==> src/rtl/aqp_clken_gen.sv <==
// Multi-channel fractional clock-enable generator: each channel is a phase accumulator whose
// carry is a one-cycle enable pulse; increment changes are staged and applied on a period boundary.
module aqp_clken_gen #(
    parameter int unsigned CHANNELS  = 2,
    parameter int unsigned ACC_WIDTH = 16,
    parameter int unsigned CH_BITS   = 1
) (
    input  logic                 clk,
    input  logic                 reset,
    input  logic [CHANNELS-1:0]  enable,
    input  logic                 cfg_wr,
    input  logic [CH_BITS-1:0]   cfg_ch,
    input  logic [ACC_WIDTH-1:0] cfg_inc,
    output logic [CHANNELS-1:0]  cfg_busy,
    output logic [CHANNELS-1:0]  cfg_done,
    output logic [CHANNELS-1:0]  clken
);

    for (genvar i = 0; i < CHANNELS; i++) begin : g_ch
        localparam logic [CH_BITS-1:0] ChIdx = CH_BITS'(i);

        logic [ACC_WIDTH-1:0] acc_q;
        logic [ACC_WIDTH-1:0] inc_q;
        logic [ACC_WIDTH-1:0] pend_q;
        logic                 pend_v_q;
        logic                 clken_q;
        logic                 done_q;

        logic [ACC_WIDTH:0]   sum;
        logic                 carry;
        logic                 wr_hit;
        logic                 apply;

        always_comb begin
            sum    = {1'b0, acc_q} + {1'b0, inc_q};
            carry  = enable[i] & sum[ACC_WIDTH];
            // cfg_ch values at or above CHANNELS never match any channel index
            wr_hit = cfg_wr && (cfg_ch == ChIdx);
            // A running channel swaps rate only on its carry edge; stopped/idle ones swap at once
            apply  = pend_v_q && (carry || (inc_q == '0) || !enable[i]);
        end

        always_ff @(posedge clk) begin
            if (reset) begin
                acc_q    <= '0;
                inc_q    <= '0;
                pend_q   <= '0;
                pend_v_q <= 1'b0;
                clken_q  <= 1'b0;
                done_q   <= 1'b0;
            end else begin
                acc_q   <= enable[i] ? sum[ACC_WIDTH-1:0] : '0;
                clken_q <= carry;
                done_q  <= apply;
                if (apply) begin
                    inc_q    <= pend_q;
                    pend_v_q <= 1'b0;
                end
                // A write on the apply edge restages rather than being lost
                if (wr_hit) begin
                    pend_q   <= cfg_inc;
                    pend_v_q <= 1'b1;
                end
            end
        end

        assign clken[i]    = clken_q;
        assign cfg_busy[i] = pend_v_q;
        assign cfg_done[i] = done_q;
    end

endmodule

==> config.mk <==
export PLATFORM = ihp-sg13g2
export DESIGN_NAME = aqp_clken_gen
export DESIGN_NICKNAME = d
export VERILOG_FILES = /design/src/rtl/aqp_clken_gen.sv
export SDC_FILE = /design/constraint.sdc
export NUM_CORES = 1
export LEC_CHECK = 0
export BUFFER_PORTS_ARGS = -buffer_cell sg13g2_buf_2
export CORE_UTILIZATION = 57
export CTS_BUF_LIST = sg13g2_buf_8
export CTS_CLUSTER_SIZE = 7
export DETAILED_ROUTE_END_ITERATION = 10
export GPL_TIMING_DRIVEN = 0
export PLACE_DENSITY = 0.86
export SYNTH_ARGS = -nofsm -noshare
export SYNTH_HDL_FRONTEND = slang
export SYNTH_SLANG_ARGS = --single-unit
==> constraint.sdc <==
create_clock -name clk -period 1.6 [get_ports clk]
set_input_delay 0.32 -clock clk [delete_from_list [all_inputs] [get_ports clk]]
set_output_delay 0.32 -clock clk [all_outputs]
set_load 0.01 [all_outputs]
# After elaboration in Yosys (flattened, before gate mapping)
# Cells that the tools add are included.
[word_totals]
reg_bits = 102
inputBits = 22
output_inout_bits = 6
wordCells = 39
[op_classes]
n_addsub = 2
muxes = 4
bitwise_logic = 5
reduce_logical = 16
[ops]
columns = ["cell", "count"]
rows = [
  ["$add A16 B16 Y17", 2],
  ["$logic_not A16 Y1", 2],
  ["$logic_and A1 B1 Y1", 4],
  ["$logic_or A1 B1 Y1", 4],
  ["$mux W1", 4],
  ["$reduce_bool A2 Y1", 2],
  ["$reduce_or A2 Y1", 2],
  ["$not A1 Y1", 3],
  ["$and A1 B1 Y1", 2],
  ["$logic_not A1 Y1", 2],
]

# Longest topological paths before layout
# Gate-level depths: netlist of the first run.
[logic_depth]
word_depth = 7
ltp_mapped = 14
mapped_depth_nobuf = 9

# Worst setup path after synthesis of the first run
# No wires, ideal clock.
[synth_timing]
path_type = "register to register"
from = "register g_ch[0].inc_q[9]"
to = "register g_ch[0].inc_q[13]"
setup_time_ps = 127
t_arrival_ps = 1442
t_required_ps = 1473
path_slack_ps = 31
path_stages_with_launch = 14
path_buffers = 4
period_less_slack_ps = 1569
path_cell_list = "dfrbpq_1 > buf_16 > a22oi_1 > o21ai_1 > a221oi_1 > nand4_1 > nand3_1 > buf_4 > nand4_1 > a21o_1 > buf_8 > buf_16 > nand3_1 > a21oi_2"
[synth_via]
elab_chain_cells = 5
word_cells_on_any_way = 6
cone_classes = "add/sub: 1; bitwise: 1; reduce/logical: 4"
[synth_rtl]
columns = ["element", "line", "source"]
rows = [
  ["start: declaration", "23", "logic [ACC_WIDTH-1:0] inc_q;"],
  ["start signal: assignment", "56", "inc_q <= pend_q;"],
  ["$add A16 B16 Y17", "35", "sum = {1'b0, acc_q} + {1'b0, inc_q};"],
  ["$and A1 B1 Y1", "36", "carry = enable[i] & sum[ACC_WIDTH];"],
  ["$logic_or A1 B1 Y1 (*) (2 in a row)", "40", "apply = pend_v_q && (carry || (inc_q == '0) || !enable[i]);"],
  ["$logic_and A1 B1 Y1 (*)", "40", ""],
]
# Mark *: on every way between the ends. The rest lies on a longest branch, timed or not.
# A chain may end at the register's enable or synchronous reset.

# Final worst setup path of the first run
[layout_timing]
from = "register g_ch[0].acc_q[9]"
to = "register g_ch[0].acc_q[11]"
[layout_via]
elab_chain_cells = 1
[layout_rtl]
columns = ["element", "line", "source"]
rows = [
  ["start: declaration", "22", "logic [ACC_WIDTH-1:0] acc_q;"],
  ["start signal: assignment", "52", "acc_q <= enable[i] ? sum[ACC_WIDTH-1:0] : '0;"],
  ["$add A16 B16 Y17", "35", ""],
]
# Every way passes these cells.

==> impl_metrics.toml, run 1 <==
[outcome]
outcome = "finished with violations"
failed_checks = "max-fanout violations, negative setup slack"

[timing]
period_share = 1.16
clock.fmax_mhz = 539
timing.final.ws_setup_ns = -0.257
hold_viol = 0
finalMaxSlewViolations = 0
skew_ns = 0.00648
rsz0062_at_grt = "true"
worst_pin_slew_ns = 0.265
fin_crit_ns = 1.86
slew_headroom = 0.894
setup_viol = 39
drv_fanout = 1

[yosys]
yosys.area_share.simple = 0.231
synth_largest_area_cell = "dfrbpq_1"
ys_seq_elements = 102
syn_area_per_cell_um2 = 15.7
synth-compound-area-share = 0.137
synth_comb_area_leader = "simple AND/OR/NAND/NOR gates"
ys.warnings.count = 1
synth_top_area_frac = 0.460
synthMuxAreaShare = 0.0267
synth_xor_area_frac = 0.0668
yosys-top-cells-area = "dfrbpq_1 (46%), nand2_1 (6.2%), a21oi_1 (5.3%)"
synth_cell_types = 33
synth_area_um2 = 10900
synth-seq-area-share = 0.460
syn_inst = 690

[finish]
multi_input_area_um2 = 5120
area_growth_pct = 24.2
nFillCells = 806
final_core_util = 0.720
seq_area_um2 = 5040
diodes = 0
drive_above_1_share = 0.155
fin_nets = 961

[global_route]
grt_pass1_wl_um = 33900
antenna_found_initial = 0
grt_start_max_net_pins = 17
grt_pass1_vias = 5407
grt_overflow_total = 0
grt.total_usage = 0.0953

[worst_setup_path]
crit_fanout = 5
endpoint_kind = "flop"
cp-start-kind = "flop"
critPathArrivalTime_ns = 1.96
crit_slowest_cell = "dfrbpq_2"
path_common_cell = "buf_1"
cp_data_required_time_ns = 1.70
rrSetupSlack_ns = -0.26
cpPeakStageDelay_ns = 0.21
critPathKind = "flop to flop"
cp_cell_sequence = "buf_2 -> xnor2_1 -> nor3_2 -> buf_1 -> buf_1 -> buf_1 -> buf_1 -> buf_1 -> buf_1 -> buf_1 -> buf_1 -> buf_1 -> buf_1 -> buf_1 -> buf_2 -> buf_1 -> a22oi_1 -> xnor2_1 -> nor2_1"

[run]
drv_cap = 0

[floorplan]
pin_count = 28
rows = 36
die_w_um = 173
die_y_um = 173
initial_core_util = 0.579
core_area_um2 = 18700
tap_cells = 0
die-area_um2 = 29900

[power_and_ir_drop]
power_density_nw_per_um2 = 397
intPower_mw = 4.48
ir_drop_mv = 4.28
power_frac_clock = 0.271
power_switching_mw = 0.879
p_leak_nw = 426
switching_share = 0.164
seqPwrFrac = 0.661
finalPower_mw = 5.36
p_comb_frac = 0.068

[placed_design]
hpwl_um = 15200
io_buffers = 26
preCtsSetupSlack_ns = -0.692
gp_congestion = 0.533

[clock_tree]
cts_made_buffers = 17
cts_tree = "done"
clockRootBuffer = "buf_8"
clk_path_buf_depth = 2
worstSkewPairLatency_ns = 0.24
cts.hold.buffers_added = 0
cts.clk_slew.worst_paths_ns = 0.04
h-tree-depth = 4
cts_sinks = 102

[route]
ant_nets = 0
metal2_length_um = 11400
wirelength_um = 22000
drt-pass1-iter-count = 5
route.vias.total = 5536
route.detailed.drc = 0
drt_iter0_drc = 338
viasPerCell = 5.85
dr_wl_metal4_um = 1500
wl_per_cell_um = 23.2
wl_metal3_um = 9160

[hold_path]
hold_class = "primary input to flop"
## flip-flops by register name (all words and copies together) (netlist names)
name	cells
g_ch.pend_v_q	2
g_ch.clken_q	2
g_ch.acc_q	32
g_ch.inc_q	32
g_ch.pend_q	32
g_ch.done_q	2
## synth_stat cells
master / count
xor2_1: 10
and3_1: 4
and2_1: 13
nor2_2: 2
or2_1: 8
nand3_1: 36
nor3_2: 1
o21ai_1: 44
nor3_1: 9
nand4_1: 8
buf_16: 3
nor2b_2: 1
xnor2_1: 40
a221oi_1: 7
buf_8: 6
nor2b_1: 36
buf_2: 4
nand2b_1: 10
inv_1: 19
nor4_1: 16
a21oi_2: 16
a21oi_1: 64
or3_1: 3
a21o_1: 4
a22oi_1: 11
nand2_1: 93
mux2_1: 16
buf_4: 13
and4_1: 1
dfrbpq_1: 102
tiehi: 1
buf_1: 34
nor2_1: 55
## per-layer routing
metal | up-vias | global-route usage | part of all wire
Metal4 | 0 | 0.00360 | 0.068
Metal5 | - | 0 | 0
Metal2 | 2469 | 0.245 | 0.52
Metal3 | 262 | 0.144 | 0.42
Metal1 | 2805 | - | -
## cell usage in the layout, fill, tap and decap left out, types with 10 or more instances in the layout
cell type  synthesis  final
buf_1             34    120
tiehi              1    102
nand2_1           93     92
dfrbpq_1         102     80
a21oi_1           64     57
nor2_1            55     52
o21ai_1           44     44
xnor2_1           40     40
buf_2              4     40
nor2b_1           36     36
nand3_1           36     36
inv_1             19     29
buf_8              6     29
a21oi_2           16     23
dfrbpq_2           0     22
mux2_1            16     16
nor4_1            16     13
and2_1            13     12
a22oi_1           11     11
nand2b_1          10     10
xor2_1            10     10
## through the flow
step                instance area, um2  cells  TNS, ns  hold slack [ns]
finish                           13500    947    -5.05            0.269
global placement                 11800    817    -3.79            0.288
CTS                              12900    915    -4.24            0.252
detailed placement               12000    842   -12.77            0.290
global route                     13500    947   -10.33            0.252
floorplan                        11600    791        0            0.274
## path summary, 6_finish.rpt
kind                             to         startpoint  depth (start not counted)
setup reg to reg  g_ch[0].acc_q[11]   g_ch[0].acc_q[9]                         19
setup / recovery  g_ch[0].acc_q[11]   g_ch[0].acc_q[9]                         19
hold reg to reg   g_ch[1].pend_q[0]  g_ch[1].pend_q[0]                          2
hold / removal    g_ch[0].pend_q[1]         cfg_inc[1]                          3
## power groups by stage
| stage | clock network [mW] | logic (mW) | registers (mW) |
|---|---|---|---|
| global placement | 0 | 0.268 | 3.57 |
| floorplan | 0 | 0.205 | 3.56 |
| global route | 1.55 | 0.396 | 3.54 |
| detailed placement | 0 | 0.294 | 3.57 |
| CTS | 1.46 | 0.319 | 3.54 |
| finish | 1.45 | 0.363 | 3.54 |
## final cells by class
type                    instances  share of cell area
tie cells                     102              0.0549
repair buffers                139               0.107
multi-input cells             508               0.379
inverters                      19             0.00766
clock inverters                10             0.00403
flip-flops and latches        102               0.373
plain buffers                  50              0.0444
clock buffers                  17              0.0297
## critical path: cells and delay by family, from the launching register on
| family | cells | cell delay, ns |
|---|---|---|
| xor gates and xnor gates | 2 | 0.22 |
| and+or+nand+nor | 2 | 0.20 |
| DFF | 1 | 0.21 |
| AOI/OAI and AO/OA | 1 | 0.06 |
| buffers and inverters | 14 | 1.02 |
## cell families (layout without fill, tap and decap cells)
| family | count (synthesis) | after routing |
|---|---|---|
| compound gates | 146 | 146 |
| xor+xnor | 50 | 50 |
| buf+inv | 79 | 235 |
| flops | 102 | 102 |
| mux | 16 | 16 |
| other cells | 1 | 102 |
| simple gates | 296 | 296 |
## repair_timing
action                                  in CTS  in global routing
pin swaps                                   34                 57
cloned                                       0                  0
setup buffers                               55                 42
resized for setup                           43                 48
endpoints found under the setup margin      40                 51
Note: power is estimated with default switching activity, not from simulation.
==> inputs of run 2 (changes only) <==
- SKIP_CTS_REPAIR_TIMING: default -> 1
==> impl_metrics.toml, run 2 (synthesis results as in run 1) <==
[outcome]
outcome = "finished with violations"
failed_checks = "max-fanout violations, negative setup slack"

[finish]
fin_cells = 918
seq_area_um2 = 5030
drive_above_1_share = 0.151
diodes = 0
final_cell_mix = "tiehi (102), buf_1 (99), nand2_1 (91)"
final_core_util = 0.707
fin_nets = 932
area_growth_pct = 22.0
final_common_cell = "tiehi"
nFillCells = 842
multi_input_area_um2 = 5140
largestRegisters = "g_ch.acc_q (32), g_ch.inc_q (32), g_ch.pend_q (32)"

[power_and_ir_drop]
power_switching_mw = 0.859
intPower_mw = 4.47
power_density_nw_per_um2 = 403
power_frac_clock = 0.270
p_comb_frac = 0.066
finalPower_mw = 5.33
switching_share = 0.161
ir_drop_mv = 6.38
p_leak_nw = 435
seqPwrFrac = 0.663

[global_route]
grt_pass1_vias = 5189
grt_start_max_net_pins = 17
antenna_found_initial = 0
busiest_layer = "Metal2"
gr-usage-metal3 = 0.141
grt.total_usage = 0.0896
use_metal2 = 0.226
grt_overflow_total = 0
grt_pass1_wl_um = 32000
globalRoutemetal4Util = 0.000749

[clock_tree]
worstSkewPairLatency_ns = 0.23
cts.clk_slew.worst_paths_ns = 0.03
cts_made_buffers = 17
clockRootBuffer = "buf_8"
clk_path_buf_depth = 2
cts_sinks = 102
h-tree-depth = 4
cts_tree = "done"

[route]
viasPerCell = 5.73
route.vias.total = 5263
wl_per_cell_um = 22.5
drt_iter0_drc = 356
drt-pass1-iter-count = 4
ant_nets = 0
wirelength_um = 20600
route.detailed.drc = 0

[placed_design]
io_buffers = 26
preCtsSetupSlack_ns = -0.692
post-place-cells = 842
gp_congestion = 0.533
hpwl_um = 15200

[timing]
slew_headroom = 0.901
setup_viol = 36
worst_pin_slew_ns = 0.248
rsz0062_at_grt = "true"
timing.final.ws_setup_ns = -0.279
skew_ns = 0.00519
finalMaxSlewViolations = 0
clock.fmax_mhz = 532
period_share = 1.17
drv_fanout = 1
fin_hold_ws_ns = 0.269
hold_viol = 0
fin_crit_ns = 1.88

[floorplan]
die_y_um = 173
tap_cells = 0
initial_core_util = 0.579
rows = 36
die_w_um = 173
die-area_um2 = 29900
pin_count = 28
core_area_um2 = 18700

[worst_setup_path]
critPathArrivalTime_ns = 1.98
startpoint = "g_ch[0].acc_q[8]"
crit_fanout = 8
cp-start-kind = "flop"
cp_data_required_time_ns = 1.71
cp_cell_sequence = "a22oi_1 -> o21ai_1 -> a221oi_1 -> nand4_1 -> nand3_1 -> buf_4 -> nand4_1 -> a21oi_2 -> buf_8 -> buf_16 -> buf_16 -> o21ai_1 -> a21oi_2"
cpPeakStageDelay_ns = 0.22
critPathKind = "flop to flop"
crit_slowest_cell = "dfrbpq_1"
cp_top_family = "compound AO/OA/AOI/OAI gates"
path_buf_inv = 4
rrSetupSlack_ns = -0.28
r2r-start = "g_ch[0].acc_q[8]"
endpoint_kind = "flop"

[run]
drv_cap = 0

[hold_path]
hold_class = "primary input to flop"
hp-start = "cfg_inc[13]"
## run 2: worst paths after layout
path / to / cells after the start
worst max-delay path: g_ch[0].inc_q[7] / 13
worst max register to register: g_ch[0].inc_q[7] / 13
worst min register to register: g_ch[1].pend_q[0] / 2
worst min-delay path: g_ch[0].pend_q[13] / 3
## run 2: power by group through the flow
stage / Combinational [mW] / Clock (mW) / Sequential [mW]
final: 0.354 / 1.44 / 3.54
after global routing: 0.389 / 1.55 / 3.54
after CTS: 0.296 / 1.46 / 3.53
after detailed placement: 0.294 / 0 / 3.57
after global placement: 0.268 / 0 / 3.57
after floorplan: 0.205 / 0 / 3.56
## run 2: final cells by class
class / count / share of cell area
multi-input cells: 508 / 0.388
flip-flops and latches: 102 / 0.380
repair buffers: 105 / 0.0802
tie cells: 102 / 0.0559
plain buffers: 55 / 0.0541
clock buffers: 17 / 0.0303
inverters: 19 / 0.00781
clock inverters: 10 / 0.00411
## run 2: through the flow
stage | area, um2 | TNS, ns
2_1_floorplan | 11600 | 0
3_3_place_gp | 11800 | -3.79
3_5_place_dp | 12000 | -12.77
4_1_cts | 12500 | -13.73
5_1_grt | 13300 | -10.29
6_report | 13300 | -5.75
## run 2: routing by layer
layer   vias to the layer above  routed length, um
Metal1                     2751                  -
Metal2                     2335              10800
Metal3                      177               8880
Metal4                        0                920
Metal5                        -                  0
## run 2: worst reg2reg max path, stage by stage (launching register included)
cell and delay (ns):
dfrbpq_1 0.22, a22oi_1 0.13, o21ai_1 0.14, a221oi_1 0.16, nand4_1 0.15, nand3_1 0.07
buf_4 0.10, nand4_1 0.21, a21oi_2 0.16, buf_8 0.11, buf_16 0.07, buf_16 0.07
o21ai_1 0.07, a21oi_2 0.08
==> inputs of run 3 (changes only) <==
- CORE_UTILIZATION: 57 -> 63
- PLACE_DENSITY: 0.86 -> 0.9
- clock period: 1.6 -> 1.76 ns (I/O delays scaled with it)
==> impl_metrics.toml, run 3 (synthesis results as in run 1) <==
[route]
wl_per_cell_um = 24.9
viasPerCell = 6.21
route.vias.total = 5716
wirelength_um = 23000
route.detailed.drc = 0
drt-pass1-iter-count = 5
drt_iter0_drc = 466
ant_nets = 0

[finish]
fin_cells = 921
nFillCells = 632
diodes = 0
design_area_um2 = 13100
fin_nets = 935
final_common_cell = "buf_1"
drive_above_1_share = 0.135
area_growth_pct = 20.6
final_cell_mix = "buf_1 (103), tiehi (102), nand2_1 (93)"
largestRegisters = "g_ch.acc_q (32), g_ch.inc_q (32), g_ch.pend_q (32)"

[floorplan]
rows = 34
tap_cells = 0
die_w_um = 166
core_area_um2 = 16800
pin_count = 28
die_y_um = 166
initial_core_util = 0.645
die-area_um2 = 27700

[clock_tree]
cts_sinks = 102
cts_made_buffers = 17
worstSkewPairLatency_ns = 0.23
clockRootBuffer = "buf_8"
h-tree-depth = 4
cts_tree = "done"
clk_path_buf_depth = 2
cts.clk_slew.worst_paths_ns = 0.03

[power_and_ir_drop]
power_frac_clock = 0.273
power_density_nw_per_um2 = 371
p_comb_frac = 0.066
intPower_mw = 4.06
power_switching_mw = 0.808
p_leak_nw = 333
finalPower_mw = 4.86
seqPwrFrac = 0.661
switching_share = 0.166
ir_drop_mv = 5.05

[worst_setup_path]
cp_data_required_time_ns = 1.85
startpoint = "g_ch[1].inc_q[0]"
cp-start-kind = "flop"
critPathKind = "flop to flop"
r2r-start = "g_ch[1].inc_q[0]"
crit_fanout = 5
endpoint_kind = "flop"
critPathArrivalTime_ns = 2.06

[global_route]
grt_pass1_vias = 5124
grt_pass1_wl_um = 32400
grt_overflow_total = 0
grt_start_max_net_pins = 17
antenna_found_initial = 0
grt.total_usage = 0.0983

[placed_design]
preCtsSetupSlack_ns = -0.645
dpl_cell_area_um2 = 12000
gp_congestion = 0.536
io_buffers = 26
post-place-cells = 842
hpwl_um = 15000

[timing]
slew_headroom = 0.874
period_share = 1.12
rsz0062_at_grt = "true"
finalMaxSlewViolations = 0
setup_viol = 38
hold_viol = 0
skew_ns = 0.00670
drv_fanout = 1
timing.final.ws_setup_ns = -0.213
clock.fmax_mhz = 507
worst_pin_slew_ns = 0.316
fin_crit_ns = 1.97
fin_hold_ws_ns = 0.300

[outcome]
outcome = "finished with violations"
failed_checks = "max-fanout violations, negative setup slack"

[hold_path]
hold_class = "flop to flop"
hp-start = "g_ch[1].pend_q[0]"

[run]
drv_cap = 0
-- run 3: cell types whose count changed in the layout (fill, tap and decap cells not counted), moves of 3 or more --
cell / previous run / this run
buf_4: 8 / 12
dfrbpq_2: 18 / 15
a21oi_2: 23 / 20
dfrbpq_1: 84 / 87
buf_1: 99 / 103
buf_8: 29 / 26
a21oi_1: 57 / 60
nor4_2: 3 / 0
nor4_1: 13 / 16
-- run 3: power groups by stage --
| stage | Sequential, mW | Clock (mW) | Combinational, mW |
|---|---|---|---|
| 3_5_place_dp | 3.25 | 0 | 0.268 |
| 2_1_floorplan | 3.24 | 0 | 0.187 |
| 4_1_cts | 3.21 | 1.32 | 0.272 |
| 5_1_grt | 3.22 | 1.42 | 0.347 |
| 6_report | 3.22 | 1.33 | 0.321 |
| 3_3_place_gp | 3.24 | 0 | 0.242 |
-- run 3: layout make-up --
type | count | area [um2] | area share
Buffer | 55 | 699 | 0.0533
Tie cell | 102 | 740 | 0.0565
Clock buffer | 17 | 401 | 0.0306
Clock inverter | 10 | 54.4 | 0.00416
Inverter | 19 | 103 | 0.00790
Multi-Input combinational cell | 508 | 5070 | 0.387
Sequential cell | 102 | 5020 | 0.384
Timing Repair Buffer | 108 | 1010 | 0.0769
-- run 3: path summary, 6_finish.rpt --
path / to / cells past startpoint / slack, ns
worst min-delay path: g_ch[1].pend_q[0] / 2 / 0.30
worst min register to register: g_ch[1].pend_q[0] / 2 / 0.30
worst max-delay path: g_ch[1].acc_q[3] / 20 / -0.21
worst max register to register: g_ch[1].acc_q[3] / 20 / -0.21
-- run 3: layer usage --
layer | up-vias | GRT usage | wire, um
Metal1 | 2747 | - | -
Metal2 | 2584 | 0.258 | 11600
Metal3 | 383 | 0.146 | 9150
Metal4 | 2 | 0.00295 | 2210
Metal5 | - | 0 | 6
-- run 3: critical path, cell delays in order, from the launching register on --
cell and delay [ns]:
dfrbpq_2 0.21, a22oi_1 0.12, nor3_2 0.16, buf_1 0.11
buf_1 0.06, buf_1 0.06, buf_1 0.06, buf_1 0.07
buf_1 0.07, buf_1 0.07, buf_1 0.07, buf_1 0.07
buf_1 0.08, buf_1 0.10, buf_1 0.08, buf_1 0.07
buf_1 0.07, buf_2 0.08, nor2_2 0.04, xnor2_1 0.09
nor2_1 0.09
-- run 3: per-stage QoR --
stage | utilization | setup TNS (ns)
6_report | 0.778 | -3.09
3_5_place_dp | 0.713 | -9.66
2_1_floorplan | - | 0
3_3_place_gp | 0.703 | -0.0265
5_1_grt | 0.778 | -8.24
4_1_cts | 0.740 | -10.57
